<file path="config.mk">
export PLATFORM = ihp-sg13g2
export DESIGN_NAME = sb_msg_arbiter
export DESIGN_NICKNAME = d
export VERILOG_FILES = /design/src/rtl/sb_msg_arbiter_pkg.sv /design/src/rtl/sb_msg_arbiter_rr_sel.sv /design/src/rtl/sb_msg_arbiter.sv
export SDC_FILE = /design/constraint.sdc
export NUM_CORES = 1
export LEC_CHECK = 0
export BUFFER_PORTS_ARGS = -buffer_cell sg13g2_buf_2
export CAP_MARGIN = 40
export CORE_MARGIN = 20
export CORE_UTILIZATION = 45
export CTS_BUF_LIST = sg13g2_buf_8 sg13g2_buf_16
export DETAILED_ROUTE_END_ITERATION = 12
export HOLD_SLACK_MARGIN = 0.05
export PLACE_DENSITY = 0.81
export SLEW_MARGIN = 25
export SYNTH_ARGS = -nofsm -noshare
export SYNTH_HDL_FRONTEND = slang
export SYNTH_SLANG_ARGS = --single-unit
</file>
<file path="constraint.sdc">
create_clock -name i_clk -period 1.3 [get_ports i_clk]
set_clock_uncertainty 0.1 [all_clocks]
set_input_delay 0.13 -clock i_clk [delete_from_list [all_inputs] [get_ports i_clk]]
set_output_delay 0.13 -clock i_clk [all_outputs]
set_load 0.01 [all_outputs]
</file>
<file path="src/rtl/sb_msg_arbiter_pkg.sv">
// Shared types and constants for the sideband message arbiter.
package sb_msg_arbiter_pkg;

   localparam int MSG_NO_W   = 4;
   localparam int MSG_INFO_W = 3;
   localparam int DATA_W     = 16;
   localparam int RDI_CODE_W = 2;
   localparam int RDI_SUB_W  = 4;
   localparam int RDI_INFO_W = 2;

   localparam logic [1:0] GNT_NONE = 2'd0;
   localparam logic [1:0] GNT_PAT  = 2'd1;
   localparam logic [1:0] GNT_LTSM = 2'd2;
   localparam logic [1:0] GNT_RDI  = 2'd3;

   typedef enum logic [1:0] {
      IDLE      = 2'd0,
      ISSUE     = 2'd1,
      WAIT_DONE = 2'd2
   } arb_state_t;

   typedef struct packed {
      logic                  pattern_req;
      logic                  msg_valid;
      logic                  rdi_msg;
      logic                  data_valid;
      logic [MSG_NO_W-1:0]   msg_no;
      logic [MSG_INFO_W-1:0] msg_info;
      logic [DATA_W-1:0]     data;
      logic [RDI_CODE_W-1:0] rdi_code;
      logic [RDI_SUB_W-1:0]  rdi_sub_code;
      logic [RDI_INFO_W-1:0] rdi_info;
   } tx_t;

endpackage

</file>
<file path="src/rtl/sb_msg_arbiter_rr_sel.sv">
// Two-way round-robin picker: bit 0 is LTSM, bit 1 is RDI; the last winner loses the next tie.
module sb_rr_sel (
   input  logic       clk,
   input  logic       rst_n,
   input  logic [1:0] req,
   input  logic       take,
   output logic [1:0] win
);

   logic rdi_first;

   // Tie break by pointer, single requests pass straight through.
   always_comb begin
      win = 2'b00;
      if (req == 2'b11) begin
         win = rdi_first ? 2'b10 : 2'b01;
      end else begin
         win = req;
      end
   end

   // Pointer moves only when a message request is actually granted.
   always_ff @(posedge clk) begin
      if (!rst_n) begin
         rdi_first <= 1'b0;
      end else if (take && win[0]) begin
         rdi_first <= 1'b1;
      end else if (take && win[1]) begin
         rdi_first <= 1'b0;
      end else begin
         rdi_first <= rdi_first;
      end
   end

endmodule

</file>
<file path="src/rtl/sb_msg_arbiter.sv">
// Arbitrates pattern, LTSM and RDI requests onto the sideband TX path.
// Define SB_ARB_TIMEOUT_EN to add the per-transfer abort counter.
module sb_msg_arbiter
   import sb_msg_arbiter_pkg::*;
#(
   parameter int TIMEOUT_CYCLES = 800000
) (
   input  logic        i_clk,
   input  logic        i_rst_n,
   input  logic        i_pat_req,
   output logic        o_pat_ack,
   input  logic        i_ltsm_req,
   input  logic [3:0]  i_ltsm_msg_no,
   input  logic [2:0]  i_ltsm_msg_info,
   input  logic [15:0] i_ltsm_data,
   input  logic        i_ltsm_data_valid,
   output logic        o_ltsm_ack,
   input  logic        i_rdi_req,
   input  logic [1:0]  i_rdi_code,
   input  logic [3:0]  i_rdi_sub_code,
   input  logic [1:0]  i_rdi_info,
   output logic        o_rdi_ack,
   input  logic        i_tx_busy,
   output logic        o_tx_pattern_req,
   output logic        o_tx_msg_valid,
   output logic        o_tx_rdi_msg,
   output logic        o_tx_data_valid,
   output logic [3:0]  o_tx_msg_no,
   output logic [2:0]  o_tx_msg_info,
   output logic [15:0] o_tx_data,
   output logic [1:0]  o_tx_rdi_code,
   output logic [3:0]  o_tx_rdi_sub_code,
   output logic [1:0]  o_tx_rdi_info,
   output logic [1:0]  o_grant,
   output logic        o_timeout
);

   if (TIMEOUT_CYCLES < 2) begin : g_bad_cfg
      $error("sb_msg_arbiter: TIMEOUT_CYCLES must be at least 2");
   end

   arb_state_t state;
   tx_t        tx;
   tx_t        sel_tx;
   logic [1:0] sel_gnt;
   logic       pat_eff;
   logic [1:0] msg_req;
   logic [1:0] rr_win;
   logic       rr_take;
   logic       timeout_hit;

   // A requester is ignored during its own ack cycle so a held req is not re-granted.
   always_comb begin
      pat_eff = i_pat_req & ~o_pat_ack;
      msg_req = {i_rdi_req & ~o_rdi_ack, i_ltsm_req & ~o_ltsm_ack};
      rr_take = (state == IDLE) && !pat_eff;
   end

   sb_rr_sel u_rr (
      .clk   (i_clk),
      .rst_n (i_rst_n),
      .req   (msg_req),
      .take  (rr_take),
      .win   (rr_win)
   );

   // Candidate grant and payload; only loaded into the registers from IDLE.
   always_comb begin
      sel_tx  = '0;
      sel_gnt = GNT_NONE;
      if (pat_eff) begin
         sel_tx.pattern_req = 1'b1;
         sel_gnt            = GNT_PAT;
      end else if (rr_win[0]) begin
         sel_tx.msg_valid  = 1'b1;
         sel_tx.data_valid = i_ltsm_data_valid;
         sel_tx.msg_no     = i_ltsm_msg_no;
         sel_tx.msg_info   = i_ltsm_msg_info;
         sel_tx.data       = i_ltsm_data;
         sel_gnt           = GNT_LTSM;
      end else if (rr_win[1]) begin
         sel_tx.msg_valid    = 1'b1;
         sel_tx.rdi_msg      = 1'b1;
         sel_tx.rdi_code     = i_rdi_code;
         sel_tx.rdi_sub_code = i_rdi_sub_code;
         sel_tx.rdi_info     = i_rdi_info;
         sel_gnt             = GNT_RDI;
      end else begin
         sel_tx  = '0;
         sel_gnt = GNT_NONE;
      end
   end

`ifdef SB_ARB_TIMEOUT_EN
   localparam int CNT_W = $clog2(TIMEOUT_CYCLES);
   logic [CNT_W-1:0] tmo_cnt;
   logic             tmo_pulse;

   assign timeout_hit = (state != IDLE) && (tmo_cnt == CNT_W'(TIMEOUT_CYCLES - 1));
   assign o_timeout   = tmo_pulse;

   // Held at zero in IDLE, so it starts from zero on every ISSUE entry.
   always_ff @(posedge i_clk) begin
      if (!i_rst_n) begin
         tmo_cnt   <= '0;
         tmo_pulse <= 1'b0;
      end else begin
         tmo_pulse <= timeout_hit;
         if ((state == IDLE) || timeout_hit) begin
            tmo_cnt <= '0;
         end else begin
            tmo_cnt <= tmo_cnt + 1'b1;
         end
      end
   end
`else
   assign timeout_hit = 1'b0;
   assign o_timeout   = 1'b0;
`endif

   // Transfer FSM: grant, hand off to TX, then ack the owner when TX goes idle.
   always_ff @(posedge i_clk) begin
      if (!i_rst_n) begin
         state      <= IDLE;
         tx         <= '0;
         o_grant    <= GNT_NONE;
         o_pat_ack  <= 1'b0;
         o_ltsm_ack <= 1'b0;
         o_rdi_ack  <= 1'b0;
      end else begin
         o_pat_ack  <= 1'b0;
         o_ltsm_ack <= 1'b0;
         o_rdi_ack  <= 1'b0;
         case (state)
            IDLE: begin
               if (sel_gnt != GNT_NONE) begin
                  tx      <= sel_tx;
                  o_grant <= sel_gnt;
                  state   <= ISSUE;
               end else begin
                  state <= IDLE;
               end
            end
            ISSUE: begin
               if (timeout_hit) begin
                  tx      <= '0;
                  o_grant <= GNT_NONE;
                  state   <= IDLE;
               end else if (i_tx_busy) begin
                  tx.pattern_req <= 1'b0;
                  tx.msg_valid   <= 1'b0;
                  state          <= WAIT_DONE;
               end else begin
                  state <= ISSUE;
               end
            end
            WAIT_DONE: begin
               if (timeout_hit) begin
                  tx      <= '0;
                  o_grant <= GNT_NONE;
                  state   <= IDLE;
               end else if (!i_tx_busy) begin
                  o_pat_ack  <= (o_grant == GNT_PAT);
                  o_ltsm_ack <= (o_grant == GNT_LTSM);
                  o_rdi_ack  <= (o_grant == GNT_RDI);
                  tx         <= '0;
                  o_grant    <= GNT_NONE;
                  state      <= IDLE;
               end else begin
                  state <= WAIT_DONE;
               end
            end
            default: begin
               tx      <= '0;
               o_grant <= GNT_NONE;
               state   <= IDLE;
            end
         endcase
      end
   end

   assign o_tx_pattern_req  = tx.pattern_req;
   assign o_tx_msg_valid    = tx.msg_valid;
   assign o_tx_rdi_msg      = tx.rdi_msg;
   assign o_tx_data_valid   = tx.data_valid;
   assign o_tx_msg_no       = tx.msg_no;
   assign o_tx_msg_info     = tx.msg_info;
   assign o_tx_data         = tx.data;
   assign o_tx_rdi_code     = tx.rdi_code;
   assign o_tx_rdi_sub_code = tx.rdi_sub_code;
   assign o_tx_rdi_info     = tx.rdi_info;

endmodule

</file>
<file path="ihp-sg13g2_excerpts/config.mk">
# Excerpt of ihp-sg13g2/config.mk
# The design's config.mk overrides what is set with ?=.
export DONT_USE_CELLS += \
sg13g2_lgcp_1 \
sg13g2_sighold \
sg13g2_slgcp_1 \
sg13g2_dfrbp_2
export MIN_ROUTING_LAYER    ?= Metal2
export MAX_ROUTING_LAYER    ?= Metal5
</file>
<file path="ihp-sg13g2_excerpts/tech.lef">
# Excerpt of ihp-sg13g2/lef/sg13g2_tech.lef
LAYER Metal2
  TYPE ROUTING ;
  DIRECTION VERTICAL ;
  PITCH 0.48 ;
  WIDTH 0.20 ;
END Metal2
LAYER Metal3
  TYPE ROUTING ;
  DIRECTION HORIZONTAL ;
  PITCH 0.42 ;
  WIDTH 0.20 ;
END Metal3
LAYER Metal4
  TYPE ROUTING ;
  DIRECTION VERTICAL ;
  PITCH 0.48 ;
  WIDTH 0.20 ;
END Metal4
LAYER Metal5
  TYPE ROUTING ;
  DIRECTION HORIZONTAL ;
  PITCH 0.42 ;
  WIDTH 0.20 ;
END Metal5
# Excerpt of ihp-sg13g2/lef/sg13g2_stdcell.lef
SITE CoreSite
  CLASS CORE ;
  SIZE 0.48 BY 3.78 ;
END CoreSite
</file>
<file path="ihp-sg13g2_excerpts/setRC.tcl">
# Excerpt of ihp-sg13g2/setRC.tcl
# kohm/um and pF/um, for estimates until the routed wires are extracted.
set_layer_rc -layer Metal2 -resistance 2.53519E-03 -capacitance 1.69121E-04
set_layer_rc -layer Metal3 -resistance 1.54329E-03 -capacitance 1.82832E-04
set_layer_rc -layer Metal4 -resistance 6.31424E-04 -capacitance 1.66454E-04
set_layer_rc -layer Metal5 -resistance 6.84051E-04 -capacitance 8.57431E-05
set_wire_rc -signal -resistance 2.07259E-03 -capacitance 1.73072E-04
set_wire_rc -clock -resistance 2.48603E-03 -capacitance 1.44812E-04
</file>
<file path="ihp-sg13g2_excerpts/cells.lib">
/* An excerpt, not the whole library; the values are those that the flow read. It holds, for a
   selection of cell families, the type with the most instances after synthesis of the first run.
   Some cells of the worst setup path after layout of the first run are included. Some of that
   path's arcs have their delay table, in full. Everything else is left out. */
/* ihp-sg13g2/lib/sg13g2_stdcell_typ_1p20V_25C.lib */
library (sg13g2_stdcell_typ_1p20V_25C) {
  delay_model : table_lookup;
  capacitive_load_unit (1,pf);
  leakage_power_unit : "1pW";
  time_unit : "1ns";
  voltage_unit : "1V";
  input_threshold_pct_fall : 50;
  input_threshold_pct_rise : 50;
  nom_temperature : 25;
  nom_voltage : 1.2;
  output_threshold_pct_fall : 50;
  output_threshold_pct_rise : 50;
  slew_lower_threshold_pct_fall : 20;
  slew_lower_threshold_pct_rise : 20;
  slew_upper_threshold_pct_fall : 80;
  slew_upper_threshold_pct_rise : 80;
  operating_conditions (sg13g2_stdcell_typ_1p20V_25C) {
    process : 1;
    temperature : 25;
    voltage : 1.2;
  }
  lu_table_template (TIMING_DELAY_7x7ds1) {
    variable_1 : input_net_transition;
    variable_2 : total_output_net_capacitance;
  }
  cell (sg13g2_dfrbpq_1) {
    area : 48.9888;
    cell_leakage_power : 510.516;
    pin (Q) {
      direction : "output";
      function : "IQ";
    }
    pin (CLK) {
      direction : "input";
      capacitance : 0.00276968;
    }
    pin (D) {
      direction : "input";
      capacitance : 0.00141962;
    }
    pin (RESET_B) {
      direction : "input";
      capacitance : 0.00508666;
    }
    ff (IQ,IQN) {
      clear : "RESET_B'";
      clocked_on : "CLK";
      next_state : "D";
    }
  }
  cell (sg13g2_inv_1) {
    area : 5.4432;
    cell_leakage_power : 63.0032;
    pin (Y) {
      direction : "output";
      function : "!(A)";
    }
    pin (A) {
      direction : "input";
      capacitance : 0.00286745;
    }
  }
  cell (sg13g2_nand2b_2) {
    area : 14.5152;
    pin (Y) {
      direction : "output";
      function : "!(!A_N*B)";
      timing () {
        related_pin : "A_N";
        timing_sense : positive_unate;
        timing_type : combinational;
        cell_fall (TIMING_DELAY_7x7ds1) {
          index_1 ("0.0186, 0.0966, 0.174, 0.3294, 0.6408, 1.263, 2.5074");
          index_2 ("0.001, 0.0468, 0.078, 0.1296, 0.216, 0.36, 0.6");
          values ( \
            "0.0842136, 0.188233, 0.254974, 0.364938, 0.548765, 0.855287, 1.36588", \
            "0.122387, 0.226631, 0.293458, 0.40356, 0.587554, 0.894106, 1.40512", \
            "0.148539, 0.254066, 0.320917, 0.431082, 0.615266, 0.92166, 1.43262", \
            "0.18721, 0.295218, 0.362141, 0.472347, 0.656424, 0.963047, 1.47398", \
            "0.240283, 0.354225, 0.421262, 0.53126, 0.715459, 1.02227, 1.53309", \
            "0.305728, 0.43165, 0.497936, 0.608675, 0.79228, 1.09934, 1.60973", \
            "0.386684, 0.53154, 0.601177, 0.71073, 0.894434, 1.20021, 1.71059" \
          );
        }
      }
    }
    pin (A_N) {
      direction : "input";
      capacitance : 0.00219968;
    }
    pin (B) {
      direction : "input";
      capacitance : 0.00561566;
    }
  }
  cell (sg13g2_nand3_1) {
    area : 9.072;
    cell_leakage_power : 87.1848;
    pin (Y) {
      direction : "output";
      function : "!(A*B*C)";
    }
    pin (A) {
      direction : "input";
      capacitance : 0.00287977;
    }
    pin (B) {
      direction : "input";
      capacitance : 0.00300949;
    }
    pin (C) {
      direction : "input";
      capacitance : 0.00297917;
    }
  }
  cell (sg13g2_nor3_2) {
    area : 16.3296;
    pin (Y) {
      direction : "output";
      function : "!(A+B+C)";
      timing () {
        related_pin : "B";
        timing_sense : negative_unate;
        timing_type : combinational;
        cell_rise (TIMING_DELAY_7x7ds1) {
          index_1 ("0.0186, 0.0966, 0.174, 0.3294, 0.6408, 1.263, 2.5074");
          index_2 ("0.001, 0.0468, 0.078, 0.1296, 0.216, 0.36, 0.6");
          values ( \
            "0.0646975, 0.269395, 0.406645, 0.633352, 1.01275, 1.64505, 2.69874", \
            "0.0892436, 0.298488, 0.43628, 0.663492, 1.04352, 1.67575, 2.72967", \
            "0.103805, 0.324675, 0.46273, 0.689967, 1.07028, 1.70316, 2.75697", \
            "0.121817, 0.374676, 0.516109, 0.744561, 1.12484, 1.75806, 2.81241", \
            "0.144463, 0.459076, 0.61494, 0.853322, 1.23753, 1.87139, 2.92623", \
            "0.178861, 0.584793, 0.771326, 1.04058, 1.44919, 2.09473, 3.1501", \
            "0.233236, 0.762208, 1.00207, 1.33103, 1.8054, 2.50736, 3.5984" \
          );
        }
      }
    }
    pin (A) {
      direction : "input";
      capacitance : 0.00575969;
    }
    pin (B) {
      direction : "input";
      capacitance : 0.0057518;
    }
    pin (C) {
      direction : "input";
      capacitance : 0.00557185;
    }
  }
  cell (sg13g2_o21ai_1) {
    area : 9.072;
    cell_leakage_power : 126.64;
    pin (Y) {
      direction : "output";
      function : "!((A1+A2)*B1)";
      timing () {
        related_pin : "A2";
        timing_sense : negative_unate;
        timing_type : combinational;
        cell_fall (TIMING_DELAY_7x7ds1) {
          index_1 ("0.0186, 0.0966, 0.174, 0.3294, 0.6408, 1.263, 2.5074");
          index_2 ("0.001, 0.0234, 0.039, 0.0648, 0.108, 0.18, 0.3");
          values ( \
            "0.0393224, 0.133673, 0.19786, 0.304057, 0.481726, 0.777599, 1.27088", \
            "0.0625656, 0.168741, 0.233757, 0.340186, 0.518086, 0.81456, 1.30742", \
            "0.0752713, 0.197652, 0.26575, 0.373535, 0.551716, 0.848064, 1.34173", \
            "0.0903018, 0.244209, 0.320506, 0.435625, 0.617644, 0.914489, 1.40805", \
            "0.105905, 0.314431, 0.408094, 0.540585, 0.739224, 1.04678, 1.54334", \
            "0.119384, 0.412472, 0.536391, 0.703169, 0.938571, 1.28172, 1.80436", \
            "0.127418, 0.532428, 0.707497, 0.935265, 1.23622, 1.65535, 2.25106" \
          );
        }
      }
    }
    pin (A1) {
      direction : "input";
      capacitance : 0.00337155;
    }
    pin (A2) {
      direction : "input";
      capacitance : 0.0033406;
    }
    pin (B1) {
      direction : "input";
      capacitance : 0.00320963;
    }
  }
}
</file>
# The excerpt's cells in the synthesized netlist of the first run
# synth_cells_by_type
lib_cell	n	area_um2
dfrbpq_1	43	2106.5
inv_1	35	190.5
nand3_1	26	235.9
o21ai_1	25	226.8
nand2b_2	2	29.0
nor3_2	1	16.3
types not in the excerpt (21)	67	698.5
all cells	199	3503.6

# Slew, load and delay along the final worst setup path of the first run
# With extracted wires. A load is pins plus wire; the timer also models wire resistance, so a delay can differ from the table's value at that load.
# layout_path_start
path_kind	reg2reg
launch_clock_arrival_ns	0.1656
# layout_arcs
lib_cell	pins	edges	wire_delay_in_ns	in_slew_ns	load_pF	cell_delay_ns	out_arrival_ns
dfrbpq_1	CLK->Q	rise->fall	0.0000	0.0265	0.0074	0.1736	0.3392
nand2b_2	A_N->Y	fall->fall	0.0000	0.0316	0.0271	0.1496	0.4888
and4_1	B->X	fall->fall	0.0005	0.0919	0.0102	0.1284	0.6177
nor3_2	B->Y	fall->rise	0.0001	0.0441	0.0416	0.2554	0.8732
buf_2	A->X	rise->rise	0.0005	0.2862	0.0409	0.2085	1.0823
o21ai_1	A2->Y	rise->fall	0.0001	0.0968	0.0056	0.0845	1.1669
# layout_capture
arrival_ns	1.1669
required_time_ns	1.2428
path_slack_ns	0.0759

==> results.md, run 1 <==
- After legalization and detailed placement, the total HPWL measured slightly above 6000 µm.
- The number of search-and-repair iterations in the first detailed-routing pass is 4.
- Setup repair after global routing left no endpoint under its margin.
- The number of global-route vias before repair is roughly 1,800.
- The share of total power dissipated in the clock network is 0.286.
- The combinational fraction of design power is 0.089.
- Synthesis handed over a netlist of 199 instances.
- Tap insertion was completed with 0 tapcells.
- Summed over all failing endpoints, the final setup total negative slack is 0 ns.
- 0 antenna diodes ended up in the layout.
- Counting flops and latches in the post-synthesis netlist gives between 40 and 50.
- The post-synthesis cell type count is 27.
- The overall routed net length is between 8000 and 9000 µm.
- From left edge to right edge, the die measures roughly 130 µm.
- The TritonCTS clock tree is done.
- The core area is between 7000 and 8000 µm².
- The critical path endpoint category is a flip-flop.
- The sort of element at the start of the critical path is a flip-flop.
- The count of routing violations after the opening detailed-route iteration is a little over 90.
- The power per cell area is roughly 600 nW/µm².
- The capturing point of the worst reg2reg path is o_tx_data[4].
- The total congestion overflow after global routing is 0.
- The number of warnings issued by yosys is 1.
- The run finished with clean final reports.
- The number of CTS-inserted buffers is 9.
- The design internal power is between 2 and 3 mW.
- The netlist area before placement is about 3500 µm².
- The length in cells of the worst reg-to-reg path is 5.
- Of the total power, the share spent switching nets is 0.166.
- The floorplan has 22 rows.
- The clock period minus final worst setup slack is 1.22 ns.
- After detailed routing, the average wire length per cell comes to approximately 24 µm.
- The clock sink count is 43.
- The worst pin sits at a relative slew slack of 0.886.
- The die covers between 15,000 and 20,000 µm².
- The clock insertion delay at the later pin of the skew report is 0.17 ns.
- The leakage power summed over all cells is 176 nW.
- The tightest min-delay check is of the input port to flip-flop type.
- The top layer used by detailed routing is Metal5.
- The ratio of final minimum period to clock period is 0.942.
- After detailed routing, the number of remaining DRC violations is 0.
- Setup violations remaining at the end of the flow were counted as 0.
- The Metal3 layer wire length in the routed design is 3630 µm.
- The number of endpoints with negative hold slack in the final report is 0.
- Detailed routing placed a total of 79 µm of wire on Metal4.
- The overall track demand over capacity in global routing is 0.0714.
- The proportion of synthesized chip area in sequential cells is 0.601.
- The initial antenna violation count was 0.
- The average via count per standard cell is 4.86.
- Input and output buffers added on the ports amount to between 70 and 80.
- For the worst setup path, the data required time is approximately 1.2 ns.
- A synthesized cell averages ~18 µm².
- The wire length of the first global-routing pass is 12,700 µm.
- Data arrives at the worst endpoint at ~1.2 ns.
- The H-tree generated during clock tree synthesis spans 3 levels.
- After the last flow step, the layout net total stands at about 390.
- The pin count of the biggest net entering global routing is 9.
- The global placement routability congestion is ~0.52.
- The type of the setup path with the least slack is flip-flop to flip-flop.
- Of the total power, registers draw 0.625.
- Along the worst path, the maximum fanout reaches 8.
- The launch point of the worst path is o_ltsm_ack.
- The initial utilization of the core area, before any placement, comes to 0.480.
- In this run the vertical extent of the chip is ~130 µm.
- The remaining number of nets flagged by the antenna check after routing is 0.
- In this run the critical register-to-register path is launched from o_ltsm_ack.
- Across all register-to-register paths, the minimum setup slack is 0.08 ns.
- Timing would allow up to approximately 820 MHz.
- At the pin with the least slew margin, the transition time is around 0.29 ns.
- In this run the clock root is driven by a buf_8.
- The buffers inserted during post-CTS setup optimization is 0.
- For this design the total switching power over the nets is about 0.50 mW.
- The last element of the critical path is o_tx_data[4].
- For this block, wires on Metal2 add up to between 4000 and 5000 µm.
- The number of max-slew violations in the final report came to 0.
- The clock-pin slew of the registers on the worst-case setup and hold paths is 0.03 ns.
- The detailed router placed approximately 1,700 vias in this run.
- From synthesis to final layout, the design area changed by 45.9%.
- The count of maximum capacitance violations is 0.
- Across the VDD grid, the largest voltage drop is 6.16 mV.
- The number of max-fanout violations in the final report is 0.
- The startpoint of the tightest hold check path is i_ltsm_data[13].
- The top-level I/O count is a little under 80.
- The maximum clock path buffer count is 2.
- The fraction of final layout cells sized beyond drive strength 1 is 0.277.
- The final total power is around 3.0 mW.
cells in the final DEF (no fill, tap or decap), drive strengths merged, types with 3 or more instances in the layout:
| master | n |
|---|---|
| buf | 99 |
| dfrbpq | 43 |
| tiehi | 43 |
| inv | 40 |
| nand3 | 26 |
| o21ai | 25 |
| dlygate4sd3 | 23 |
| a21o | 14 |
| nor3 | 11 |
| nor2 | 7 |
| a21oi | 5 |
| nand2b | 5 |
| nand2 | 4 |
| nor2b | 3 |
worst min-delay path by stage:
stage	cells past startpoint	endpoint	slack [ns]
after floorplan	2	u_rr.rdi_first	0.11
final	3	o_tx_data[13]	0.06
after global placement	2	o_tx_data[15]	0.19
after detailed placement	2	o_tx_data[10]	0.19
after global routing	3	o_tx_data[13]	0.07
after CTS	3	o_tx_data[13]	0.05
synth_stat cells (all sizes together):
cell type | n | area (µm²)
nand4 | 1 | 10.9
nand2 | 4 | 29.0
nand3 | 26 | 236
a221oi | 1 | 14.5
tiehi | 1 | 7.26
inv | 35 | 191
nor3 | 11 | 107
buf | 11 | 122
and2 | 1 | 9.07
and4 | 1 | 14.5
or3 | 1 | 12.7
nor2 | 7 | 61.7
nand2b | 5 | 56.2
a21oi | 5 | 45.4
a21o | 14 | 178
nand3b | 1 | 12.7
tielo | 1 | 7.26
nor2b | 3 | 30.8
dfrbpq | 43 | 2110
and3 | 2 | 25.4
o21ai | 25 | 227
critical path: stages, from the launching register on:
cell and delay [ns]:
dfrbpq_1 0.17, nand2b_2 0.15, and4_1 0.13, nor3_2 0.26, buf_2 0.21, o21ai_1 0.08
sequential cells by signal (all words and copies together), names as in the netlist, 2 cells and up:
signal / count
o_grant: 2
o_tx_msg_no: 4
o_tx_rdi_sub_code: 4
o_tx_data: 16
o_tx_rdi_code: 2
o_tx_msg_info: 3
state: 2
o_tx_rdi_info: 2
per-layer routing:
metal | up-vias | global-route usage
Metal5 | - | 0
Metal4 | 2 | 0
Metal3 | 18 | 0.108
Metal2 | 760 | 0.188
Metal1 | 955 | -
area by class of cell:
| type | count | area, µm² |
|---|---|---|
| clock buffer | 9 | 212 |
| fill | 334 | 2190 |
| inverter | 35 | 191 |
| clock inverter | 5 | 27.2 |
| multi-input combinational | 108 | 1070 |
| sequential | 43 | 2110 |
| tie | 44 | 319 |
| timing repair buffer | 113 | 1180 |
power by group through the flow:
stage	Sequential, mW	Clock (mW)	Combinational [mW]
floorplan	1.90	0	0.115
finish	1.88	0.859	0.266
global route	1.88	0.922	0.292
global placement	1.89	0	0.212
detailed placement	1.89	0	0.216
CTS	1.88	0.867	0.259
through the flow:
| step | utilization | setup slack (ns) | hold slack [ns] | cell area [µm²] | std cells |
|---|---|---|---|---|---|
| after detailed placement | 0.615 | 0.0957 | 0.189 | 4490 | 320 |
| after floorplan | - | 0.242 | 0.112 | 3810 | 241 |
| after CTS | 0.699 | 0.0818 | 0.0543 | 5110 | 357 |
| final | 0.700 | 0.0759 | 0.0598 | 5110 | 357 |
| after global routing | 0.700 | 0.000108 | 0.0685 | 5110 | 357 |
| after global placement | 0.615 | 0.137 | 0.187 | 4490 | 320 |
repair_timing:
item	4_1_cts	5_1_grt
hold buffers	23	0
gates resized for setup	0	2
setup endpoints to repair	0	5
endpoints found under the hold margin	23	0
cells by family after synthesis:
family                 Yosys count  synth area share
AOI/OAI and AO/OA               45             0.133
and+or+nand+nor                 63             0.173
DFF                             43             0.601
other                            2           0.00414
buffers and inverters           46            0.0891
(Power assumes the default switching activity.)
==> inputs of run 2 (changes only) <==
--- a/config.mk
+++ b/config.mk
@@ -12,8 +12,9 @@
 export CTS_BUF_LIST = sg13g2_buf_8 sg13g2_buf_16
 export DETAILED_ROUTE_END_ITERATION = 12
 export HOLD_SLACK_MARGIN = 0.05
-export PLACE_DENSITY = 0.81
+export PLACE_DENSITY = 0.75
 export SLEW_MARGIN = 25
 export SYNTH_ARGS = -nofsm -noshare
 export SYNTH_HDL_FRONTEND = slang
+export SYNTH_HIERARCHICAL = 1
 export SYNTH_SLANG_ARGS = --single-unit
==> results.md, run 2 <==
- The run finished with clean final reports.
- The worst slew slack as a fraction of its limit is 0.890 (+0.00444).
- The chip height came to 128 µm (-0.37%).
- The number of flip-flops under the largest register name is 16 (unchanged).
- By instance count, the leading cell after synthesis is dfrbpq_1.
- The combinational fraction of design power came to 0.098 (+0.009).
- dfrbpq_1 takes more of the synthesized area than any other cell.
- The type of the setup path with the least slack is flip-flop to flip-flop.
- The top-level I/O count is 79 (unchanged).
- The number of port buffers is 77 (unchanged).
- The width of the die came to 128 µm (-0.37%).
- The hold slack came to 0.0865 ns (+0.0267 ns).
- The data arrival time of the critical path is 1.19 ns (+0.02 ns).
- The worst voltage drop across the vdd grid is 6.94 mV (+13%).
- The number of standard-cell rows in the floorplan is 22 (unchanged).
- The startpoint of the tightest hold check path is i_rst_n.
- The post-synthesis cell type count is 27 (unchanged).
- The achievable frequency is 802 MHz (-1.8%).
- The starting density of the core came to 0.477 (-0.00261).
- The power per cell area is 565 nW/µm² (-3.8%).
- The slew of the pin with the lowest slew margin came to 0.275 ns (-0.0111 ns).
- The maximum clock path buffer count is 2 (unchanged).
- The root cell of the clock tree is buf_8.
- The slowest stage of the critical path is the dfrbpq_2 cell.
- The synthesized netlist cell count is 204 (+2.5%).
- The total congestion overflow after global routing is 0 (unchanged).
- The number of max-slew violations in the final report is 0 (unchanged).
- The count of inserted antenna diode cells is 0 (unchanged).
- The number of search-and-repair iterations in the first detailed-routing pass came to 4 (unchanged).
- The count of maximum capacitance violations is 0 (unchanged).
- The total buffers and inverters traversed by the critical path is 2 (+1).
- The netlist area before placement came to 3470 µm² (-1.1%).
- Setup repair after global routing could not meet its margin everywhere.
- The area growth from synthesis to layout is 54.8%.
- The delay of the slowest critical-path stage came to 0.18 ns (-0.08 ns).
- The number of tap instances came to 0 (unchanged).
- The data required time of the critical path was 1.24 ns (about the same).
- The fraction of final layout cells sized beyond drive strength 1 is 0.274 (-0.00316).
- The initial antenna violation count is 0 (unchanged).
- The total number of nets in the final design is 418 (+6.6%).
- The leakage power summed over all cells is 163 nW (-7.2%).
- The average via count per standard cell was 4.63 (-4.7%).
- The fraction of power spent switching nets is 0.164 (-0.00190).
- The number of H-tree branching levels is 3 (unchanged).
- The ratio of final minimum period to clock period is 0.959 (+0.0176).
- The average detailed-routed wire length per instance was 20.6 µm (-13%).
- TritonCTS built the clock tree.
- The number of warnings issued by yosys is 4 (+3).
- The number of endpoints with negative hold slack in the final report is 0 (unchanged).
- The total die area is 16,300 µm² (-0.75%).
- The final count of negative-setup-slack endpoints was 0 (unchanged).
- The beginning of the worst register-to-register path is o_ltsm_ack.
- The switching power was 0.496 mW (-0.19%).
- The number of global-route vias before repair was 1,839 (-0.38%).
- The design internal power is 2.53 mW (+1.2%).
- The clock-pin slew of the registers on the worst-case setup and hold paths is 0.03 ns (about the same).
- Yosys attributes the largest share of cell area to dfrbpq_1 61%, o21ai_1 10%, nand2_1 8.4%, inv_1 5.3%, buf_8 2.0%.
- The count of routing violations after the opening detailed-route iteration is 91 (-2.2%).
- The number of max-fanout violations in the final report was 0 (unchanged).
- The core area was 7260 µm² (-0.55%).
- The proportion of synthesized chip area in sequential cells is 0.608 (+0.00661).
- In the layout the commonest cells are 81 x buf_2, 43 x tiehi, 42 x dfrbpq_1.
- The top cell type's share of synthesized area is 0.608 (+0.00661).
- The signal on the critical path passes through nor2b_2 -> nand2b_1 -> and2_1 -> or2_1 -> nor3_2 -> o21ai_1 -> buf_4 -> buf_2 -> o21ai_1.
- The fraction of the core area covered by cells at the end of the flow is 0.739 (+0.0388).
- The library cell used most frequently in the layout, excluding fill and tap cells, is buf_2.
- The number of remaining DRC errors is 0 (unchanged).
- The cell seen most often among critical-path stages is o21ai_1.
- The overall routed net length is 7890 µm (-6.2%).
- The proportion of power drawn by flip-flops and latches is 0.618 (-0.007).
- The clock insertion delay at the later pin of the skew report is 0.17 ns (about the same).
- The via count is 1,774 (+2.2%).
- The clock sink count was 43 (unchanged).
- The critical path endpoint category is a flip-flop.
- The number of CTS-inserted buffers is 9 (unchanged).
- The post-synthesis register bit count was 43 (unchanged).
- The largest fanout on the critical path is 7 (-1).
- The detailed-placement wirelength estimate is 5810 µm (-4.6%).
- The critical path starts at o_ltsm_ack.
- Ranked by instance count, the synthesized netlist is headed by 43 x dfrbpq_1, 40 x nand2_1, 40 x o21ai_1.
- The final worst setup slack is 0.0530 ns (-0.0229 ns).
- The global placement routability congestion is 0.530 (+1.2%).
- The kind of cell with the highest combined delay along the critical path is simple AND/OR/NAND/NOR gates.
- The synthesized area per cell is 17.0 µm² (-3.5%).
- The proportion of power drawn by the clock network is 0.284 (-0.002).
- The clock period minus final worst setup slack came to 1.25 ns (+0.0229 ns).
- The pre-CTS setup slack is -0.0310 ns (-0.127 ns).
- The class of the worst hold path is input port to flip-flop.
- The pin count of the biggest net entering global routing was 9 (unchanged).
- The wire length of the first global-routing pass is 11,500 µm (-8.8%).
- The overall track demand over capacity in global routing is 0.0663 (-0.00511).
- The sort of element at the start of the critical path is a flip-flop.
- The remaining number of nets flagged by the antenna check after routing is 0 (unchanged).
- The most frequently used flop master after synthesis is dfrbpq_1.
## run 2: logic make-up (layout without fill, tap and decap cells)
kind of cell | count (synthesis) | in the layout | synth area share
buffers and inverters | 43 | 181 | 0.0932
other | 3 | 44 | 0.00628
and+or+nand+nor | 71 | 71 | 0.177
DFF | 43 | 43 | 0.608
AOI/OAI and AO/OA | 44 | 44 | 0.115
## run 2: layout make-up
class	count	area, µm²
sequential	43	2110
fill	320	1900
timing repair buffer	132	1480
multi-input combinational	115	1020
tie	44	319
clock buffer	9	212
inverter	35	192
clock inverter	5	27.2
## run 2: per-layer routing
layer   wire, µm  track usage  share of wire  vias up
Metal4        64            0         0.0081        0
Metal3      3270       0.0971           0.41       18
Metal2      4550        0.178           0.58      771
Metal1         -            -              -      985
Metal5         0            0              0        -
## run 2: path summary, 6_finish.rpt
check	end	cells after the start	slack, ns
setup / recovery	o_tx_msg_info[1]	9	0.05
hold / removal	o_grant[0]	3	0.09
setup reg to reg	o_tx_msg_info[1]	9	0.05
hold reg to reg	o_tx_rdi_info[0]	2	0.19
## run 2: metrics by stage
step           std cells  area (µm²)  total power, mW  TNS, ns
6_report             383        5370             3.03        0
3_5_place_dp         332        4530             2.11   -0.316
4_1_cts              379        5310             3.03        0
5_1_grt              383        5370             3.12   -0.652
3_3_place_gp         332        4530             2.10        0
2_1_floorplan        245        3760             2.01        0
## run 2: power groups by stage
stage / combinational [mW] / sequential [mW] / clock, mW
after floorplan: 0.113 / 1.89 / 0
after global placement: 0.217 / 1.89 / 0
after detailed placement: 0.221 / 1.89 / 0
after CTS: 0.283 / 1.87 / 0.873
after global routing: 0.323 / 1.88 / 0.927
final: 0.297 / 1.87 / 0.861
## run 2: what timing repair did
action | CTS | global route
setup buffers | 0 | 4
setup endpoints to repair | 0 | 31
endpoints found under the hold margin | 33 | 0
hold buffers | 33 | 0
resized for setup | 0 | 7
## run 2: worst register-to-register path: stages (launching register included)
cell	delay (ns)
dfrbpq_2	0.18
nor2b_2	0.06
nand2b_1	0.08
and2_1	0.09
or2_1	0.12
nor3_2	0.09
o21ai_1	0.08
buf_4	0.11
buf_2	0.10
o21ai_1	0.09
==> inputs of run 3 (changes only) <==
--- a/config.mk
+++ b/config.mk
@@ -5,14 +5,13 @@
 export SDC_FILE = /design/constraint.sdc
 export NUM_CORES = 1
 export LEC_CHECK = 0
-export BUFFER_PORTS_ARGS = -buffer_cell sg13g2_buf_2
 export CAP_MARGIN = 40
 export CORE_MARGIN = 20
 export CORE_UTILIZATION = 45
 export CTS_BUF_LIST = sg13g2_buf_8 sg13g2_buf_16
 export DETAILED_ROUTE_END_ITERATION = 12
+export DONT_BUFFER_PORTS = 1
 export HOLD_SLACK_MARGIN = 0.05
-export PLACE_DENSITY = 0.75
 export SLEW_MARGIN = 25
 export SYNTH_ARGS = -nofsm -noshare
 export SYNTH_HDL_FRONTEND = slang
==> results.md, run 3 (synthesized netlist as in run 2, its figures left out) <==
- The top-level I/O count is 79 (unchanged).
- The Metal3 layer wire length in the routed design is 3340 µm (+2.3%).
- The width of the die came to 128 µm (unchanged).
- The final count of negative-setup-slack endpoints is 0 (unchanged).
- The library cells used most frequently in the layout, excluding fill and tap cells, are 43 x dfrbpq_1, 43 x tiehi, 40 x nand2_1, 40 x o21ai_1, 39 x inv_1.
- The number of search-and-repair iterations in the first detailed-routing pass came to 4 (unchanged).
- The number of max-slew violations in the final report is 0 (unchanged).
- The data arrival time of the critical path is 1.21 ns (+0.02 ns).
- The power per cell area is 632 nW/µm² (+12%).
- The via count is 1,465 (-17%).
- The number of flip-flops under the largest register name came to 16 (unchanged).
- The number of max-fanout violations in the final report is 0 (unchanged).
- The number of H-tree branching levels was 3 (unchanged).
- The number of remaining DRC errors was 0 (unchanged).
- The detailed-routing wirelength on Metal2 is 3860 µm (-15%).
- The critical path is of the flip-flop to flip-flop type.
- The overall routed net length came to 7250 µm (-8.1%).
- The worst hold path belongs to the class input port to flip-flop.
- The slew of the pin with the lowest slew margin is 0.229 ns (-0.0458 ns).
- The clock-pin slew of the registers on the worst-case setup and hold paths is 0.03 ns (about the same).
- The total number of nets in the final design is 341 (-18%).
- The maximum clock path buffer count is 2 (unchanged).
- The cell sitting at the root of the clock tree is a buf_8.
- Relative to the synthesized area, the layout overhead comes to 36.1%.
- The chip height is 128 µm (unchanged).
- The top layer used by detailed routing is Metal4.
- The TritonCTS clock tree is done.
- The run finished with clean final reports.
- The total die area is 16,300 µm² (unchanged).
- Setup repair after global routing could not meet its margin everywhere.
- The number of CTS-inserted buffers came to 9 (unchanged).
- The number of tap instances was 0 (unchanged).
- The data required time of the critical path is 1.23 ns (about the same).
- The register-to-register setup slack is 0.01 ns (-0.04 ns).
- The number of standard-cell rows in the floorplan is 22 (unchanged).
- The overall track demand over capacity in global routing is 0.0603 (-0.00596).
- The ratio of final minimum period to clock period is 0.989 (+0.0297).
- The startpoint of the tightest hold check path is i_ltsm_req.
- The number of endpoints with negative hold slack in the final report came to 0 (unchanged).
- The total congestion overflow after global routing is 0 (unchanged).
- The final worst setup slack was 0.0144 ns (-0.0387 ns).
- The number of port buffers is 0 (-100%).
- The cell total after placement is 253 (-24%).
- The initial antenna violation count came to 0 (unchanged).
- The core area was 7260 µm² (unchanged).
- The capturing point of the worst reg2reg path is o_tx_msg_no[0].
- The final instance count without filler cells came to 306 (-20%).
- The critical path endpoint category is a flip-flop.
- The average detailed-routed wire length per instance is 23.7 µm (+15%).
- The pin count of the biggest net entering global routing is 9 (unchanged).
- The length in cells of the worst reg-to-reg path is 9 (unchanged).
- The count of maximum capacitance violations is 0 (unchanged).
- The leakage power summed over all cells is 191 nW (+17%).
- The count of inserted antenna diode cells was 0 (unchanged).
- The wire length of the first global-routing pass came to 10,300 µm (-11%).
- The setup TNS is 0 ns (unchanged).
- The worst voltage drop across the vdd grid is 7.69 mV (+11%).
- The beginning of the worst register-to-register path is o_ltsm_ack.
- The remaining number of nets flagged by the antenna check after routing is 0 (unchanged).
- The number of global-route vias before repair was 1,495 (-19%).
- The sort of element at the start of the critical path is a flip-flop.
- The achievable frequency came to 778 MHz (-3.0%).
- The clock period minus final worst setup slack was 1.29 ns (+0.0387 ns).
- The count of cells along the worst hold path is 3 (unchanged).
- The largest fanout on the critical path is 8 (+1).
- The clock sink count is 43 (unchanged).
- The starting density of the core came to 0.477 (unchanged).
- The detailed-placement wirelength estimate is 5380 µm (-7.4%).
- The clock insertion delay at the later pin of the skew report is 0.17 ns (about the same).
- The fraction of final layout cells sized beyond drive strength 1 is 0.0882 (-0.186).
- The global placement routability congestion is 0.545 (+2.8%).
- The average via count per standard cell is 4.79 (+3.4%).
- The count of routing violations after the opening detailed-route iteration is 62 (-32%).
- The pre-CTS setup slack is -0.0422 ns (-0.0112 ns).
- The total Metal4 wirelength after detailed routing is 41 µm (-36%).
- The endpoint with the worst hold slack is u_rr/rdi_first.
- The worst slew slack as a fraction of its limit is 0.909 (+0.0182).
==> run 3: where the power goes <==
group          switching, mW  internal (mW)
clock network          0.343          0.520
registers             0.0345           1.85
logic                  0.106          0.125
total                  0.483           2.50
==> run 3: repair_timing <==
action / 4_1_cts / 5_1_grt
setup buffers: 0 / 3
hold buffers: 36 / 0
setup endpoints to repair: 13 / 31
pin swaps: 2 / 5
hold endpoints to repair: 43 / 0
resized for setup: 5 / 6
==> run 3: layout make-up <==
cell class              count  area (µm²)
tie cells                  44         319
fillers                   368        2550
repair buffers             55         829
clock buffers               9         212
clock inverters             5        27.2
flip-flops and latches     43        2110
inverters                  35         192
multi-input cells         115        1030
==> run 3: metal layers <==
| layer | global-route usage | vias up |
|---|---|---|
| Metal1 | - | 829 |
| Metal2 | 0.150 | 628 |
| Metal3 | 0.0980 | 8 |
| Metal4 | 0 | 0 |
| Metal5 | 0 | - |
==> run 3: worst max-delay path by stage <==
stage | start | to | slack, ns | cells past startpoint
after global placement | o_rdi_ack | o_tx_data[13] | 0.005 | 8
after detailed placement | o_ltsm_ack | o_tx_rdi_info[1] | -0.04 | 9
after global routing | o_ltsm_ack | o_tx_msg_no[0] | -0.07 | 9
after CTS | o_rdi_ack | o_tx_msg_no[0] | 0.009 | 8
final | o_ltsm_ack | o_tx_msg_no[0] | 0.01 | 9
after floorplan | o_ltsm_ack | o_tx_data[0] | 0.07 | 8
==> run 3: stage by stage <==
stage / power [mW] / utilization / area (µm²) / hold WS [ns]
5_1_grt: 3.08 / 0.649 / 4720 / 0.0691
6_report: 2.98 / 0.649 / 4720 / 0.0737
3_5_place_dp: 2.04 / 0.524 / 3810 / 0.124
4_1_cts: 2.98 / 0.641 / 4660 / 0.0642
2_1_floorplan: 2.01 / - / 3760 / 0.112
3_3_place_gp: 2.04 / 0.524 / 3810 / 0.124
==> run 3: worst max-delay path, cell delays in order, from the launching register on <==
cell and delay, ns:
dfrbpq_1 0.18, nor2b_2 0.06, nand2b_1 0.07, and2_2 0.10, or2_1 0.12, nor3_2 0.11
o21ai_1 0.10, buf_8 0.11, buf_2 0.09, o21ai_1 0.11
